### src/rtl/interrupt_controller.sv
// interrupt_controller: interrupt scheduler for the 8051 core.
// Polls five sources at qualified instruction boundaries and raises a
// hardware LCALL request toward control_unit. Tracks high/low in-service
// levels until RETI.
// Build option: define INT_PRIORITY_EN for two-level priority with nesting;
// without it, ip is ignored and any active handler blocks polling.
//
// state | meaning
// ------+--------------------------------------------------------------
// IDLE  | no request outstanding; polls at unblocked instruction boundaries
// REQ   | request committed; int_req/vector_addr held until int_ack
module interrupt_controller #(
  parameter int          NUM_SRC       = 5,
  parameter logic [15:0] VECTOR_BASE   = 16'h0003,
  parameter int          VECTOR_STRIDE = 8
) (
  input  logic               clock,
  input  logic               reset,
  input  logic [NUM_SRC-1:0] src_req,
  input  logic [7:0]         ie,
  input  logic [NUM_SRC-1:0] ip,
  input  logic               instr_boundary,
  input  logic               block_poll,
  input  logic               reti,
  input  logic               int_ack,
  output logic               int_req,
  output logic [15:0]        vector_addr,
  output logic [NUM_SRC-1:0] clr_flag,
  output logic [1:0]         in_service
);

  localparam int IDXW = (NUM_SRC > 1) ? $clog2(NUM_SRC) : 1;

  localparam logic [0:0] IDLE = 1'b0;
  localparam logic [0:0] REQ  = 1'b1;

  logic [0:0]         state;
  logic [IDXW-1:0]    lat_idx;
  logic               lat_lvl;

  logic [NUM_SRC-1:0] elig;
  logic [NUM_SRC-1:0] hi_cand;
  logic [NUM_SRC-1:0] lo_cand;
  logic               hi_found;
  logic               lo_found;
  logic [IDXW-1:0]    hi_idx;
  logic [IDXW-1:0]    lo_idx;
  logic               win_found;
  logic               win_lvl;
  logic [IDXW-1:0]    win_idx;
  logic               poll;
  logic               ack_take;
  logic [1:0]         is_after_reti;
  logic [1:0]         is_set_mask;
  logic               unused_ok;

  // Bits of ie/ip that some builds never look at.
  assign unused_ok = ^{ie, ip};

  assign elig = src_req & ie[NUM_SRC-1:0] & {NUM_SRC{ie[7]}};

`ifdef INT_PRIORITY_EN
  // High level may preempt a low handler; low level needs nothing in service.
  assign hi_cand = in_service[1] ? '0 : (elig & ip);
  assign lo_cand = (in_service == 2'b00) ? (elig & ~ip) : '0;
`else
  // Single level: everything is low priority, and any handler blocks polling.
  assign hi_cand = '0;
  assign lo_cand = in_service[0] ? '0 : elig;
`endif

  // Lowest-index high-level candidate.
  always_comb begin
    hi_found = 1'b0;
    hi_idx   = '0;
    for (int i = NUM_SRC - 1; i >= 0; i--) begin
      if (hi_cand[i]) begin
        hi_found = 1'b1;
        hi_idx   = IDXW'(i);
      end
    end
  end

  // Lowest-index low-level candidate.
  always_comb begin
    lo_found = 1'b0;
    lo_idx   = '0;
    for (int i = NUM_SRC - 1; i >= 0; i--) begin
      if (lo_cand[i]) begin
        lo_found = 1'b1;
        lo_idx   = IDXW'(i);
      end
    end
  end

  assign win_found = hi_found | lo_found;
  assign win_lvl   = hi_found;
  assign win_idx   = hi_found ? hi_idx : lo_idx;

  assign poll     = (state == IDLE) && instr_boundary && !block_poll;
  assign ack_take = (state == REQ) && int_ack;

  // RETI retires the innermost level; a same-edge ack then sets its level.
  always_comb begin
    is_after_reti = in_service;
    if (reti) begin
      if (in_service[1]) is_after_reti[1] = 1'b0;
      else               is_after_reti[0] = 1'b0;
    end
    is_set_mask = 2'b00;
    if (ack_take) is_set_mask = lat_lvl ? 2'b10 : 2'b01;
  end

  // Request FSM, committed vector and one-cycle flag clear.
  always_ff @(posedge clock or posedge reset) begin
    if (reset) begin
      state       <= IDLE;
      int_req     <= 1'b0;
      vector_addr <= '0;
      clr_flag    <= '0;
      lat_idx     <= '0;
      lat_lvl     <= 1'b0;
    end else begin
      clr_flag <= '0;
      case (state)
        IDLE: begin
          if (poll && win_found) begin
            state       <= REQ;
            int_req     <= 1'b1;
            vector_addr <= VECTOR_BASE + 16'(win_idx) * 16'(VECTOR_STRIDE);
            lat_idx     <= win_idx;
            lat_lvl     <= win_lvl;
          end
        end
        REQ: begin
          if (int_ack) begin
            state    <= IDLE;
            int_req  <= 1'b0;
            clr_flag <= NUM_SRC'(1) << lat_idx;
          end
        end
        default: state <= IDLE;
      endcase
    end
  end

  // In-service tracking: clear on RETI, set on acknowledged grant.
  always_ff @(posedge clock or posedge reset) begin
    if (reset) begin
      in_service <= 2'b00;
    end else begin
      in_service <= is_after_reti | is_set_mask;
    end
  end

endmodule

### config.mk
export PLATFORM = asap7
export DESIGN_NAME = interrupt_controller
export DESIGN_NICKNAME = d
export VERILOG_FILES = /design/src/rtl/interrupt_controller.sv
export SDC_FILE = /design/constraint.sdc
export NUM_CORES = 1
export LEC_CHECK = 0
export BUFFER_PORTS_ARGS = -buffer_cell BUFx2_ASAP7_75t_R
export CORE_MARGIN = 1.2
export CORE_UTILIZATION = 40
export CORNER = BC
export DETAILED_ROUTE_END_ITERATION = 12
export GPL_ROUTABILITY_DRIVEN = 0
export MAX_ROUTING_LAYER = M5
export PLACE_DENSITY = 0.73
export RECOVER_POWER = 50
export SETUP_SLACK_MARGIN = 10.0
export SYNTH_ARGS = -nofsm -noshare
export SYNTH_HDL_FRONTEND = slang
export SYNTH_SLANG_ARGS = --single-unit
export TNS_END_PERCENT = 100
### constraint.sdc
# times in ps, capacitances in fF
create_clock -name clock -period 280 [get_ports clock]
set_clock_uncertainty 20 [all_clocks]
set_input_delay 14 -clock clock [delete_from_list [all_inputs] [get_ports clock]]
set_output_delay 14 -clock clock [all_outputs]
set_load 5 [all_outputs]
Word-level counts from Yosys, hierarchy flattened
Index checks and enable logic that the tools add are counted.
Storage, ports and cells
  register bits: 28
  output and inout port bits: 24
  logic and storage cells: 43
  input bits: 24
Cells by class
  eq/ne operators: 2
  shift-type cells: 1
  reductions and logical operators: 7
  $add $sub $neg: 1
  bitwise operators: 4
  mux-type cells: 22
Operators with widths (number)
  2-to-1 mux 3 bit: 5
  2-to-1 mux 5 bit: 3
  2-to-1 mux 1 bit: 11
  bitwise AND 5 bit: 2
  adder 2 x 6 -> 7 bit (first input constant): 1
  left shift 1 x 3 -> 5 bit (first input constant): 1
  logical AND 1 bit: 4
  one-hot mux 1 bit (2 select lines): 2
  AND reduction 2 bit: 2
  2-to-1 mux 2 bit: 1
  inequality test 2 x 1 -> 1 bit (second input constant): 1
  inequality test 2 bit (second input constant): 1
  OR 2 bit: 1
  zero test 1 bit: 1
  inverter 1 bit: 1

Longest topological paths before layout
Gate-level depths: netlist of run 1.
  depth in word-level cells: 11
  mapped depth: 4
  gate-level depth less buffers: 4

Worst setup path before layout of run 1
No wires, ideal clock.
  path type: reg2reg
  start point: register state
  end point: register lat_idx[0]
  slack: 120.5 ps
  required time: 244.7 ps
  stages on the path, launching flop included: 5
  library setup time: 15.3 ps
  path buffers: 0
  data arrival time: 124.2 ps
  period minus slack after synthesis: 159.5 ps
  cell sequence: DFFASRHQNx1 > NAND2x2 > OR3x2 > AO21x2 > AOI21x1
Between the ends
  word-level cells in the longest chain between the ends: 5
Ends and longest elaborated chain
  from (decl): RTL line 37  | logic [0:0] state;
  from (signal assigned): RTL line 117  | state <= IDLE;
  from (signal assigned): RTL line 128  | state <= REQ;
  from (signal assigned): RTL line 137  | state <= IDLE;
  inverter 1 bit (no source line) *
  logical AND 1 bit (2 in series): RTL line 100  | assign poll = (state == IDLE) && instr_boundary && !block_poll;
  logical AND 1 bit: RTL line 127  | if (poll && win_found) begin
  AND reduction 2 bit (no source line) *
  to (signal assigned): RTL line 131  | lat_idx <= win_idx;
  to (decl): RTL line 38  | logic [IDXW-1:0] lat_idx;
Mark *: on every way between the ends. The rest lies on a longest branch, timed or not.
A chain may end at the register's enable or synchronous reset.

Worst setup path after layout of run 1
Ends and elaborated chain as after synthesis.

==> key figures, run 1 <==
Placed design
  – Buffers on Ports: 28
  – DPL Wire Length: 152 µm
  – Placement Setup Slack: 116 ps

Final layout
  – Fill cells: 133
  – Commonest non-fill, non-tap cells in the layout: BUFx2 (52), INVx1 (14), TIELOx1 (12), DFFASRHQNx1 (12), TIEHIx1 (12)
  – Ant. Diodes: 0
  – Most common cell after layout, fill and taps aside: BUFx2
  – Area delta synth->final: 52.8%
  – Share of layout cells above drive strength 1: 44.7%
  – Utilization after layout: 65.2%
  – NumNets Final: 157

Critical path
  – R2R cell count: 5
  – Critical Path Start Type: flip-flop
  – Kind of critical path: flip-flop to flip-flop
  – FF-to-FF End: lat_idx[0]
  – Worst Path Required: 278 ps
  – Max Fanout on Critical Path: 5
  – Reg2Reg Setup Slack: 101 ps
  – Critical path capture point type: flip-flop
  – Crit path DAT: 178 ps
  – Reg-to-Reg Start: state

Route
  – Post-route ant nets: 0
  – Initial drt markers: 27
  – DRC violations left: 0
  – Pre-Repair DR Iteration Count: 2
  – M2 wire length: 62 µm
  – DRT Wirelength: 194 µm
  – Via Count: 748
  – WL M4: 24 µm
  – Via density per instance: 4.51
  – Routed len/inst: 1.17 µm
  – DR WL M3: 89 µm

Yosys
  – Post-synth top area cell: DFFASRHQNx1
  – Synth Area per Inst: 0.135 µm²
  – Cell Area, Synth: 9.42 µm²
  – Synth warn: 1
  – Synth top area share: 48.3%
  – Syn Inst Count: 70
  – Sequential element share of the synthesized area: 48.3%
  – Synth area leaders: DFFASRHQNx1 (48%), BUFx2 (10%), INVx1 (6.5%), AND4x1 (5.4%), NAND2x1 (4.6%)
  – Flop and latch count out of synthesis: 12
  – Yosys cell types: 20

Floorplan
  – Core Region: 22.1 µm²
  – Io pins: 48
  – # rows: 17
  – Initial core utilization: 42.7%
  – Die area: 52.6 µm²
  – Die height: 7.25 µm
  – Die X: 7.25 µm

Timing
  – Final Hold Viols: 0
  – Setup violators final: 0
  – Max-slew violations: 0
  – Final setup margin: 101 ps
  – Max Freq: 5.58 GHz
  – Hold Slack: 1.14 ps
  – Final Critical Period: 179 ps
  – Slew @ Worst Pin: 70.4 ps
  – RSZ-0062 raised after global routing: no
  – Slew headroom: 78.0%
  – Crit share post-route: 64.0%
  – Setup TNS Final: 0 ps

Run
  – Max Cap Viol: 0

Clocking
  – Worst-path clk slew: 16 ps
  – CTS tree: done
  – CTS H-Tree Depth: 1
  – Post_cts resized: 0
  – Clock Latency Late Sink: 30 ps
  – CTS max path bufs: 2
  – CTS buffer count: 3
  – CTS Sinks: 12
  – Clock root buffer: BUFx2

Global route
  – Pin count of the biggest net entering global routing: 13
  – All-layer global routing usage: 6.81%
  – Global-route wire length before repair: 339 µm
  – Grt ovf: 0
  – Vias in the first global route: 802

Worst hold path
  – Worst min path class: input pin to async pin

Outcome
  – Status: complete, no violations

Power and ir drop
  – Power Density: 13400 nW/µm²
  – P_leak: 6.31 nW
  – Worst vdd ir: 3920 µV
-- sequential cells by signal, indices dropped and copies added (netlist names) --
name	count
int_req	1
lat_idx	3
vector_addr	1
clr_flag	5
state	1
in_service	1
-- worst max-delay path by stage --
stage                     start    endpoint  slack, ps  cells past startpoint
after detailed placement  state  lat_idx[0]        116                      4
after CTS                 state  lat_idx[0]        101                      5
after global placement    state  lat_idx[0]        116                      4
after floorplan           state  lat_idx[0]        120                      4
after global routing      state  lat_idx[0]         97                      5
final                     state  lat_idx[0]        101                      5
-- cell families after synthesis --
logic type	synth area share, %
buf+inv	16.6
flops	48.3
simple gates	17.8
compound gates	16.4
other cells	0.929
-- critical path: stages, from the launching register on --
cell	delay (ps)
DFFASRHQNx1	54
NAND2x2	10
OR3x2	31
AO21x2	27
AOI21x1	10
BUFx2	14
-- metrics by stage --
| step | power [mW] | cells | cell area (µm²) |
|---|---|---|---|
| after detailed placement | 0.132 | 141 | 12.5 |
| after CTS | 0.194 | 166 | 14.4 |
| after global routing | 0.202 | 166 | 14.4 |
| after global placement | 0.131 | 141 | 12.5 |
| after floorplan | 0.117 | 92 | 10.4 |
| final | 0.193 | 166 | 14.4 |
-- cell usage after synthesis (all sizes together) --
master / number
AND4: 5
AOI221: 1
DFFASRHQN: 12
AOI21: 2
OR3: 1
NOR3: 1
AO21: 3
INV: 14
AOI22: 1
NAND2: 7
BUF: 13
AND3: 1
OA21: 1
AND2: 1
TIELO: 1
OAI21: 3
AO32: 2
TIEHI: 1
-- repair_timing --
action	in CTS	in global routing
setup buffers	0	0
endpoints found under the hold margin	23	0
hold buffers	21	0
-- area by class of cell --
| type | count | area [µm²] | area share [%] |
|---|---|---|---|
| clock buffers | 4 | 0.394 | 2.74 |
| tie cells | 24 | 1.05 | 7.29 |
| inverters | 14 | 0.612 | 4.26 |
| well taps | 34 | 0.991 | 6.89 |
| flip-flops and latches | 12 | 4.55 | 31.6 |
| repair buffers | 49 | 3.57 | 24.8 |
| multi-input cells | 29 | 3.22 | 22.4 |
-- routing by layer --
metal / global-route usage [%] / vias up / share of wire, %
M5: 4.08 / 0 / 9.3
M3: 10.4 / 53 / 46
M1: - / 313 / -
M2: 8.94 / 365 / 32
M4: 2.44 / 17 / 12
M6: - / 0 / 0
M7: - / - / 0
-- report_power, final --
group | switching, mW | total, mW | internal (mW) | leakage [nW]
Combinational | 0.0428 | 0.0726 | 0.0297 | 4.72
Clock | 0.0212 | 0.0516 | 0.0303 | 0.283
Sequential | 0.0110 | 0.0690 | 0.0580 | 1.30
Total | 0.0751 | 0.193 | 0.118 | 6.31
Note: power is estimated with default switching activity, not from simulation.
==> inputs of run 2 (changes only) <==
Settings changed: ABC_AREA from default to 1, PLACE_DENSITY 0.73 to 0.72.
Clock period 280 ps to 175 ps, I/O delays scaled along.
==> run 2 against run 1 <==
  * Combinational power rose by 85%
  * Maximum frequency rose by 5.2%
  * Critical path type unchanged
  * Global-route usage fell by 0.19 points
  * Wire length rose by 11%
  * Area after synthesis rose by 7.7%
==> key figures, run 2 <==
Global route
  – All-layer global routing usage: 6.62%
  – Pin count of the biggest net entering global routing: 13
  – Global-route wire length before repair: 363 µm
  – Vias in the first global route: 857
  – Grt ovf: 0

Worst hold path
  – Worst min path class: input pin to async pin

Final layout
  – Largest register FFs: 5
  – Biggest register: clr_flag
  – Commonest non-fill, non-tap cells in the layout: BUFx2 (49), INVx1 (16)
  – Share of layout cells above drive strength 1: 46.1%
  – Most common cell after layout, fill and taps aside: BUFx2
  – NumNets Final: 178
  – Ant. Diodes: 0
  – Fill cells: 148
  – Area delta synth->final: 60.5%
  – Largest regs: clr_flag: 5 flops, lat_idx: 3 flops

Critical path
  – Max Fanout on Critical Path: 6
  – Worst Path Required: 170 ps
  – Critical Path Start Type: flip-flop
  – Crit path DAT: 166 ps
  – Critical path capture point type: flip-flop
  – Kind of critical path: flip-flop to flip-flop

Floorplan
  – Die X: 7.44 µm
  – Core Region: 24.1 µm²
  – # rows: 18
  – Die height: 7.44 µm
  – Die area: 55.3 µm²
  – Initial core utilization: 42.0%
  – Io pins: 48

Timing
  – Final Critical Period: 170 ps
  – Slew headroom: 87.4%
  – Max-slew violations: 0
  – Max Freq: 5.87 GHz
  – RSZ-0062 raised after global routing: yes
  – Slew @ Worst Pin: 40.3 ps
  – Setup violators final: 0
  – Setup TNS Final: 0 ps
  – Final Hold Viols: 0
  – Crit share post-route: 97.3%
  – Final setup margin: 4.69 ps

Yosys
  – Syn Inst Count: 81
  – Synth warn: 1
  – Dominant synthesized flop cell: DFFASRHQNx1
  – Yosys cell types: 18
  – Synth top area share: 44.8%
  – Synth Area per Inst: 0.125 µm²
  – Asr flop ratio synth: 100%
  – Synth top cells by count: INVx1 (16), BUFx2 (13), DFFASRHQNx1 (12)
  – Synth area leaders: DFFASRHQNx1 (45%), BUFx2 (9.3%), NAND2x1 (7.8%), INVx1 (6.9%), OAI21x1 (5.7%)
  – Cell Area, Synth: 10.1 µm²
  – Post-synth top area cell: DFFASRHQNx1
  – Most common cell in the netlist: INVx1
  – Sequential element share of the synthesized area: 44.8%
  – Flop and latch count out of synthesis: 12

Clocking
  – CTS tree: done
  – Clock root buffer: BUFx2
  – Clock Latency Late Sink: 29 ps
  – CTS max path bufs: 2
  – CTS H-Tree Depth: 1
  – CTS Sinks: 12
  – Worst-path clk slew: 15 ps
  – CTS buffer count: 3

Route
  – Pre-Repair DR Iteration Count: 3
  – DRT Wirelength: 216 µm
  – Initial drt markers: 8
  – Via Count: 813
  – Post-route ant nets: 0
  – Routed len/inst: 1.15 µm
  – Via density per instance: 4.32
  – DRC violations left: 0

Placed design
  – Placement Setup Slack: 3.19 ps
  – Buffers on Ports: 28
  – DPL Wire Length: 166 µm

Power and ir drop
  – Worst vdd ir: 7710 µV
  – P_leak: 8.25 nW
  – Power Density: 17900 nW/µm²

Run
  – Max Cap Viol: 0

Outcome
  – Status: complete, no violations
[run 2: critical path: stages, from the launching register on]
cell	delay (ps)
DFFASRHQNx1	51
NAND2x2	24
AOI21x1	13
BUFx3	19
NOR2x2	12
NAND3x1	9
OAI21x1	6
[run 2: cell families (layout without fill, tap and decap cells)]
family | Yosys count | count (layout) | synth area share, %
other | 2 | 24 | 0.862
and+or+nand+nor | 26 | 26 | 25.4
buffers and inverters | 30 | 79 | 16.8
DFF | 12 | 12 | 44.8
AOI/OAI and AO/OA | 11 | 11 | 12.1
[run 2: final cells by class]
class | count | area, µm² | area share, %
Sequential cell | 12 | 4.55 | 27.9
Timing Repair Buffer | 59 | 4.55 | 27.9
Multi-Input combinational cell | 37 | 4.11 | 25.2
Tap cell | 36 | 1.05 | 6.45
Tie cell | 24 | 1.05 | 6.45
Inverter | 17 | 0.758 | 4.66
Clock buffer | 3 | 0.219 | 1.34
[run 2: what timing repair did]
| action | CTS | global route |
|---|---|---|
| setup endpoints to repair | 5 | 6 |
| cloned | 0 | 0 |
| hold buffers | 18 | 0 |
| hold endpoints to repair | 24 | 0 |
| pin swaps | 4 | 4 |
| setup buffers | 6 | 4 |
| gates resized for setup | 1 | 3 |
[run 2: through the flow]
step	instances	hold slack [ps]	utilization (%)	power (mW)	cell area, µm²
2_1_floorplan	103	-15.6	-	0.189	11.1
3_3_place_gp	157	-3.73	56.0	0.215	13.5
3_5_place_dp	157	-3.02	56.0	0.216	13.5
4_1_cts	184	0.404	64.7	0.285	15.6
5_1_grt	188	2.84	67.5	0.304	16.3
6_report	188	0.412	67.5	0.292	16.3
[run 2: final timing paths]
path                       slack, ps  depth (start not counted)           start             end
setup / recovery                   5                          6   in_service[0]      lat_idx[2]
hold / removal                   0.4                          5           reset           state
setup reg to reg                   5                          6   in_service[0]      lat_idx[2]
hold reg to reg                   17                          1  vector_addr[1]  vector_addr[1]
max in group asynchronous        123                          5           reset     clr_flag[4]
min in group clock                 1                          7           ie[3]      lat_idx[0]
[run 2: per-layer routing]
metal	track usage [%]	wire length (µm)	up-vias
M6	-	0	0
M4	1.74	16	19
M5	3.41	16	0
M3	11.4	116	45
M7	-	0	-
M1	-	-	351
M2	8.17	67	398
[run 2: report_power, final]
group          switching (mW)  leakage, nW  total [mW]  internal [mW]
Clock                  0.0306        0.130      0.0538         0.0232
Sequential             0.0129         1.29       0.104         0.0912
Combinational          0.0801         6.83       0.134         0.0543
Total                   0.124         8.25       0.292          0.169
==> inputs of run 3 (changes only) <==
Clock period 175 ps to 170 ps, I/O delays scaled along.
==> run 3 against run 2 <==
  * The run now ends with hold timing unresolved
  * Hold slack worse by 1.7 ps
  * Combinational power about the same
  * Design area down 0.63%
  * Via count up 1.2%
  * Total power up 12%
  * Sequential power about the same
  * Flip-flop and latch count unchanged
  * Register-to-register slack worse by 4 ps
  * Non-clock buffer count up 1
  * Clock-buffer cell count up 1
  * Sequential share of layout area up 0.18 points
  * Cell count up 1.1%
  * Critical endpoint is now lat_idx[0]
  * Largest power group unchanged
  * Highest routed layer unchanged
==> key figures, run 3 (synthesized netlist as in run 2, its figures left out) <==
Route
  – DRC violations left: 0
  – Initial drt markers: 15
  – Pre-Repair DR Iteration Count: 2
  – Via density per instance: 4.33
  – DRT Wirelength: 209 µm
  – Post-route ant nets: 0
  – Via Count: 823
  – Routed len/inst: 1.10 µm

Timing
  – Slew headroom: 87.0%
  – Final Critical Period: 169 ps
  – Slew @ Worst Pin: 41.7 ps
  – Final Hold Viols: 1
  – Crit share post-route: 99.7%
  – Setup violators final: 0
  – Hold Slack: -1.30 ps
  – Max Freq: 5.90 GHz
  – Final setup margin: 0.567 ps
  – RSZ-0062 raised after global routing: yes
  – Max-slew violations: 0

Floorplan
  – Core Region: 24.1 µm²
  – Die X: 7.44 µm
  – # rows: 18
  – Initial core utilization: 42.0%
  – Io pins: 48
  – Die height: 7.44 µm
  – Die area: 55.3 µm²

Critical path
  – Max Fanout on Critical Path: 5
  – Critical Path Start Type: flip-flop
  – Kind of critical path: flip-flop to flip-flop
  – Critical path capture point type: flip-flop
  – Reg2Reg Setup Slack: 0.6 ps
  – Worst Path Required: 168 ps
  – Crit path DAT: 167 ps

Placed design
  – DPL Wire Length: 172 µm
  – DP Area: 14.0 µm²
  – Buffers on Ports: 28
  – Placement Setup Slack: 1.87 ps

Final layout
  – Most common cell after layout, fill and taps aside: BUFx2
  – Commonest non-fill, non-tap cells in the layout: BUFx2 (53), INVx1 (16), TIELOx1 (12), DFFASRHQNx1 (12), TIEHIx1 (12)
  – NumNets Final: 179
  – Largest register FFs: 5
  – Largest regs: clr_flag: 5 flops, lat_idx: 3 flops
  – Fill cells: 149
  – Share of layout cells above drive strength 1: 44.2%
  – Fin area: 16.2 µm²
  – Area delta synth->final: 59.5%
  – Biggest register: clr_flag
  – Ant. Diodes: 0

Power and ir drop
  – Total Power: 0.327 mW
  – Worst vdd ir: 9050 µV
  – Power Density: 20200 nW/µm²
  – P_leak: 8.09 nW

Outcome
  – Failing checks: hold timing
  – Status: complete, but fails checks

Worst hold path
  – Worst min path class: input pin to flip-flop

Global route
  – Vias in the first global route: 874
  – Grt ovf: 0
  – Pin count of the biggest net entering global routing: 13
  – All-layer global routing usage: 6.60%
  – Global-route wire length before repair: 369 µm

Clocking
  – CTS tree: done
  – Clock root buffer: BUFx2
  – CTS max path bufs: 2
  – CTS H-Tree Depth: 1
  – Post_cts resized: 0
  – CTS buffer count: 3
  – Clock Latency Late Sink: 30 ps
  – CTS Sinks: 12
  – Worst-path clk slew: 17 ps

Run
  – Max Cap Viol: 0
-- run 3: what timing repair did --
action / in CTS / in global routing
pin swaps: 0 / 0
hold buffers: 22 / 0
setup buffers: 1 / 1
hold endpoints to repair: 24 / 0
setup endpoints to repair: 5 / 5
-- run 3: cell type report --
type                    count  area (µm²)  share of cell area, %
repair buffers             60        4.58                   28.3
well taps                  36        1.05                   6.49
flip-flops and latches     12        4.55                   28.1
multi-input cells          37        3.81                   23.5
clock buffers               4       0.394                   2.43
inverters                  17       0.758                   4.68
tie cells                  24        1.05                   6.49
-- run 3: critical path, cell delays in order (launching register included) --
cell and delay [ps]:
DFFASRHQNx1 51, NAND2x2 13, NOR2x1 17, NOR2x1 13, AOI21x1 21, NAND2x1 10
NAND2x1 10
-- run 3: per-stage QoR --
| step | utilization [%] | TNS (ps) | std cells |
|---|---|---|---|
| 2_1_floorplan | - | 0 | 103 |
| 3_3_place_gp | 58.0 | 0 | 162 |
| 3_5_place_dp | 58.0 | 0 | 162 |
| 4_1_cts | 66.7 | -1.45 | 189 |
| 5_1_grt | 67.0 | -5.93 | 190 |
| 6_report | 67.0 | 0 | 190 |
-- run 3: power breakdown --
part           internal (mW)  leakage, nW  switching (mW)
sequential            0.0936         1.29          0.0134
clock                 0.0500        0.283          0.0370
combinational         0.0540         6.52          0.0789
-- run 3: final timing paths --
kind,startpoint,to,cells past startpoint
setup / recovery,in_service[0],lat_idx[0],6
hold / removal,ie[7],vector_addr[1],5
setup reg to reg,in_service[0],lat_idx[0],6
hold reg to reg,vector_addr[1],vector_addr[1],1
max in group asynchronous,reset,lat_idx[1],6
min in group asynchronous,reset,clr_flag[3],6
-- run 3: layer usage --
| metal | vias to the layer above | routed length, µm | GRT usage, % |
|---|---|---|---|
| M7 | - | 0 | - |
| M4 | 19 | 19 | 2.17 |
| M3 | 50 | 102 | 10.7 |
| M2 | 400 | 68 | 8.55 |
| M1 | 354 | - | - |
| M6 | 0 | 0 | - |
| M5 | 0 | 18 | 3.41 |
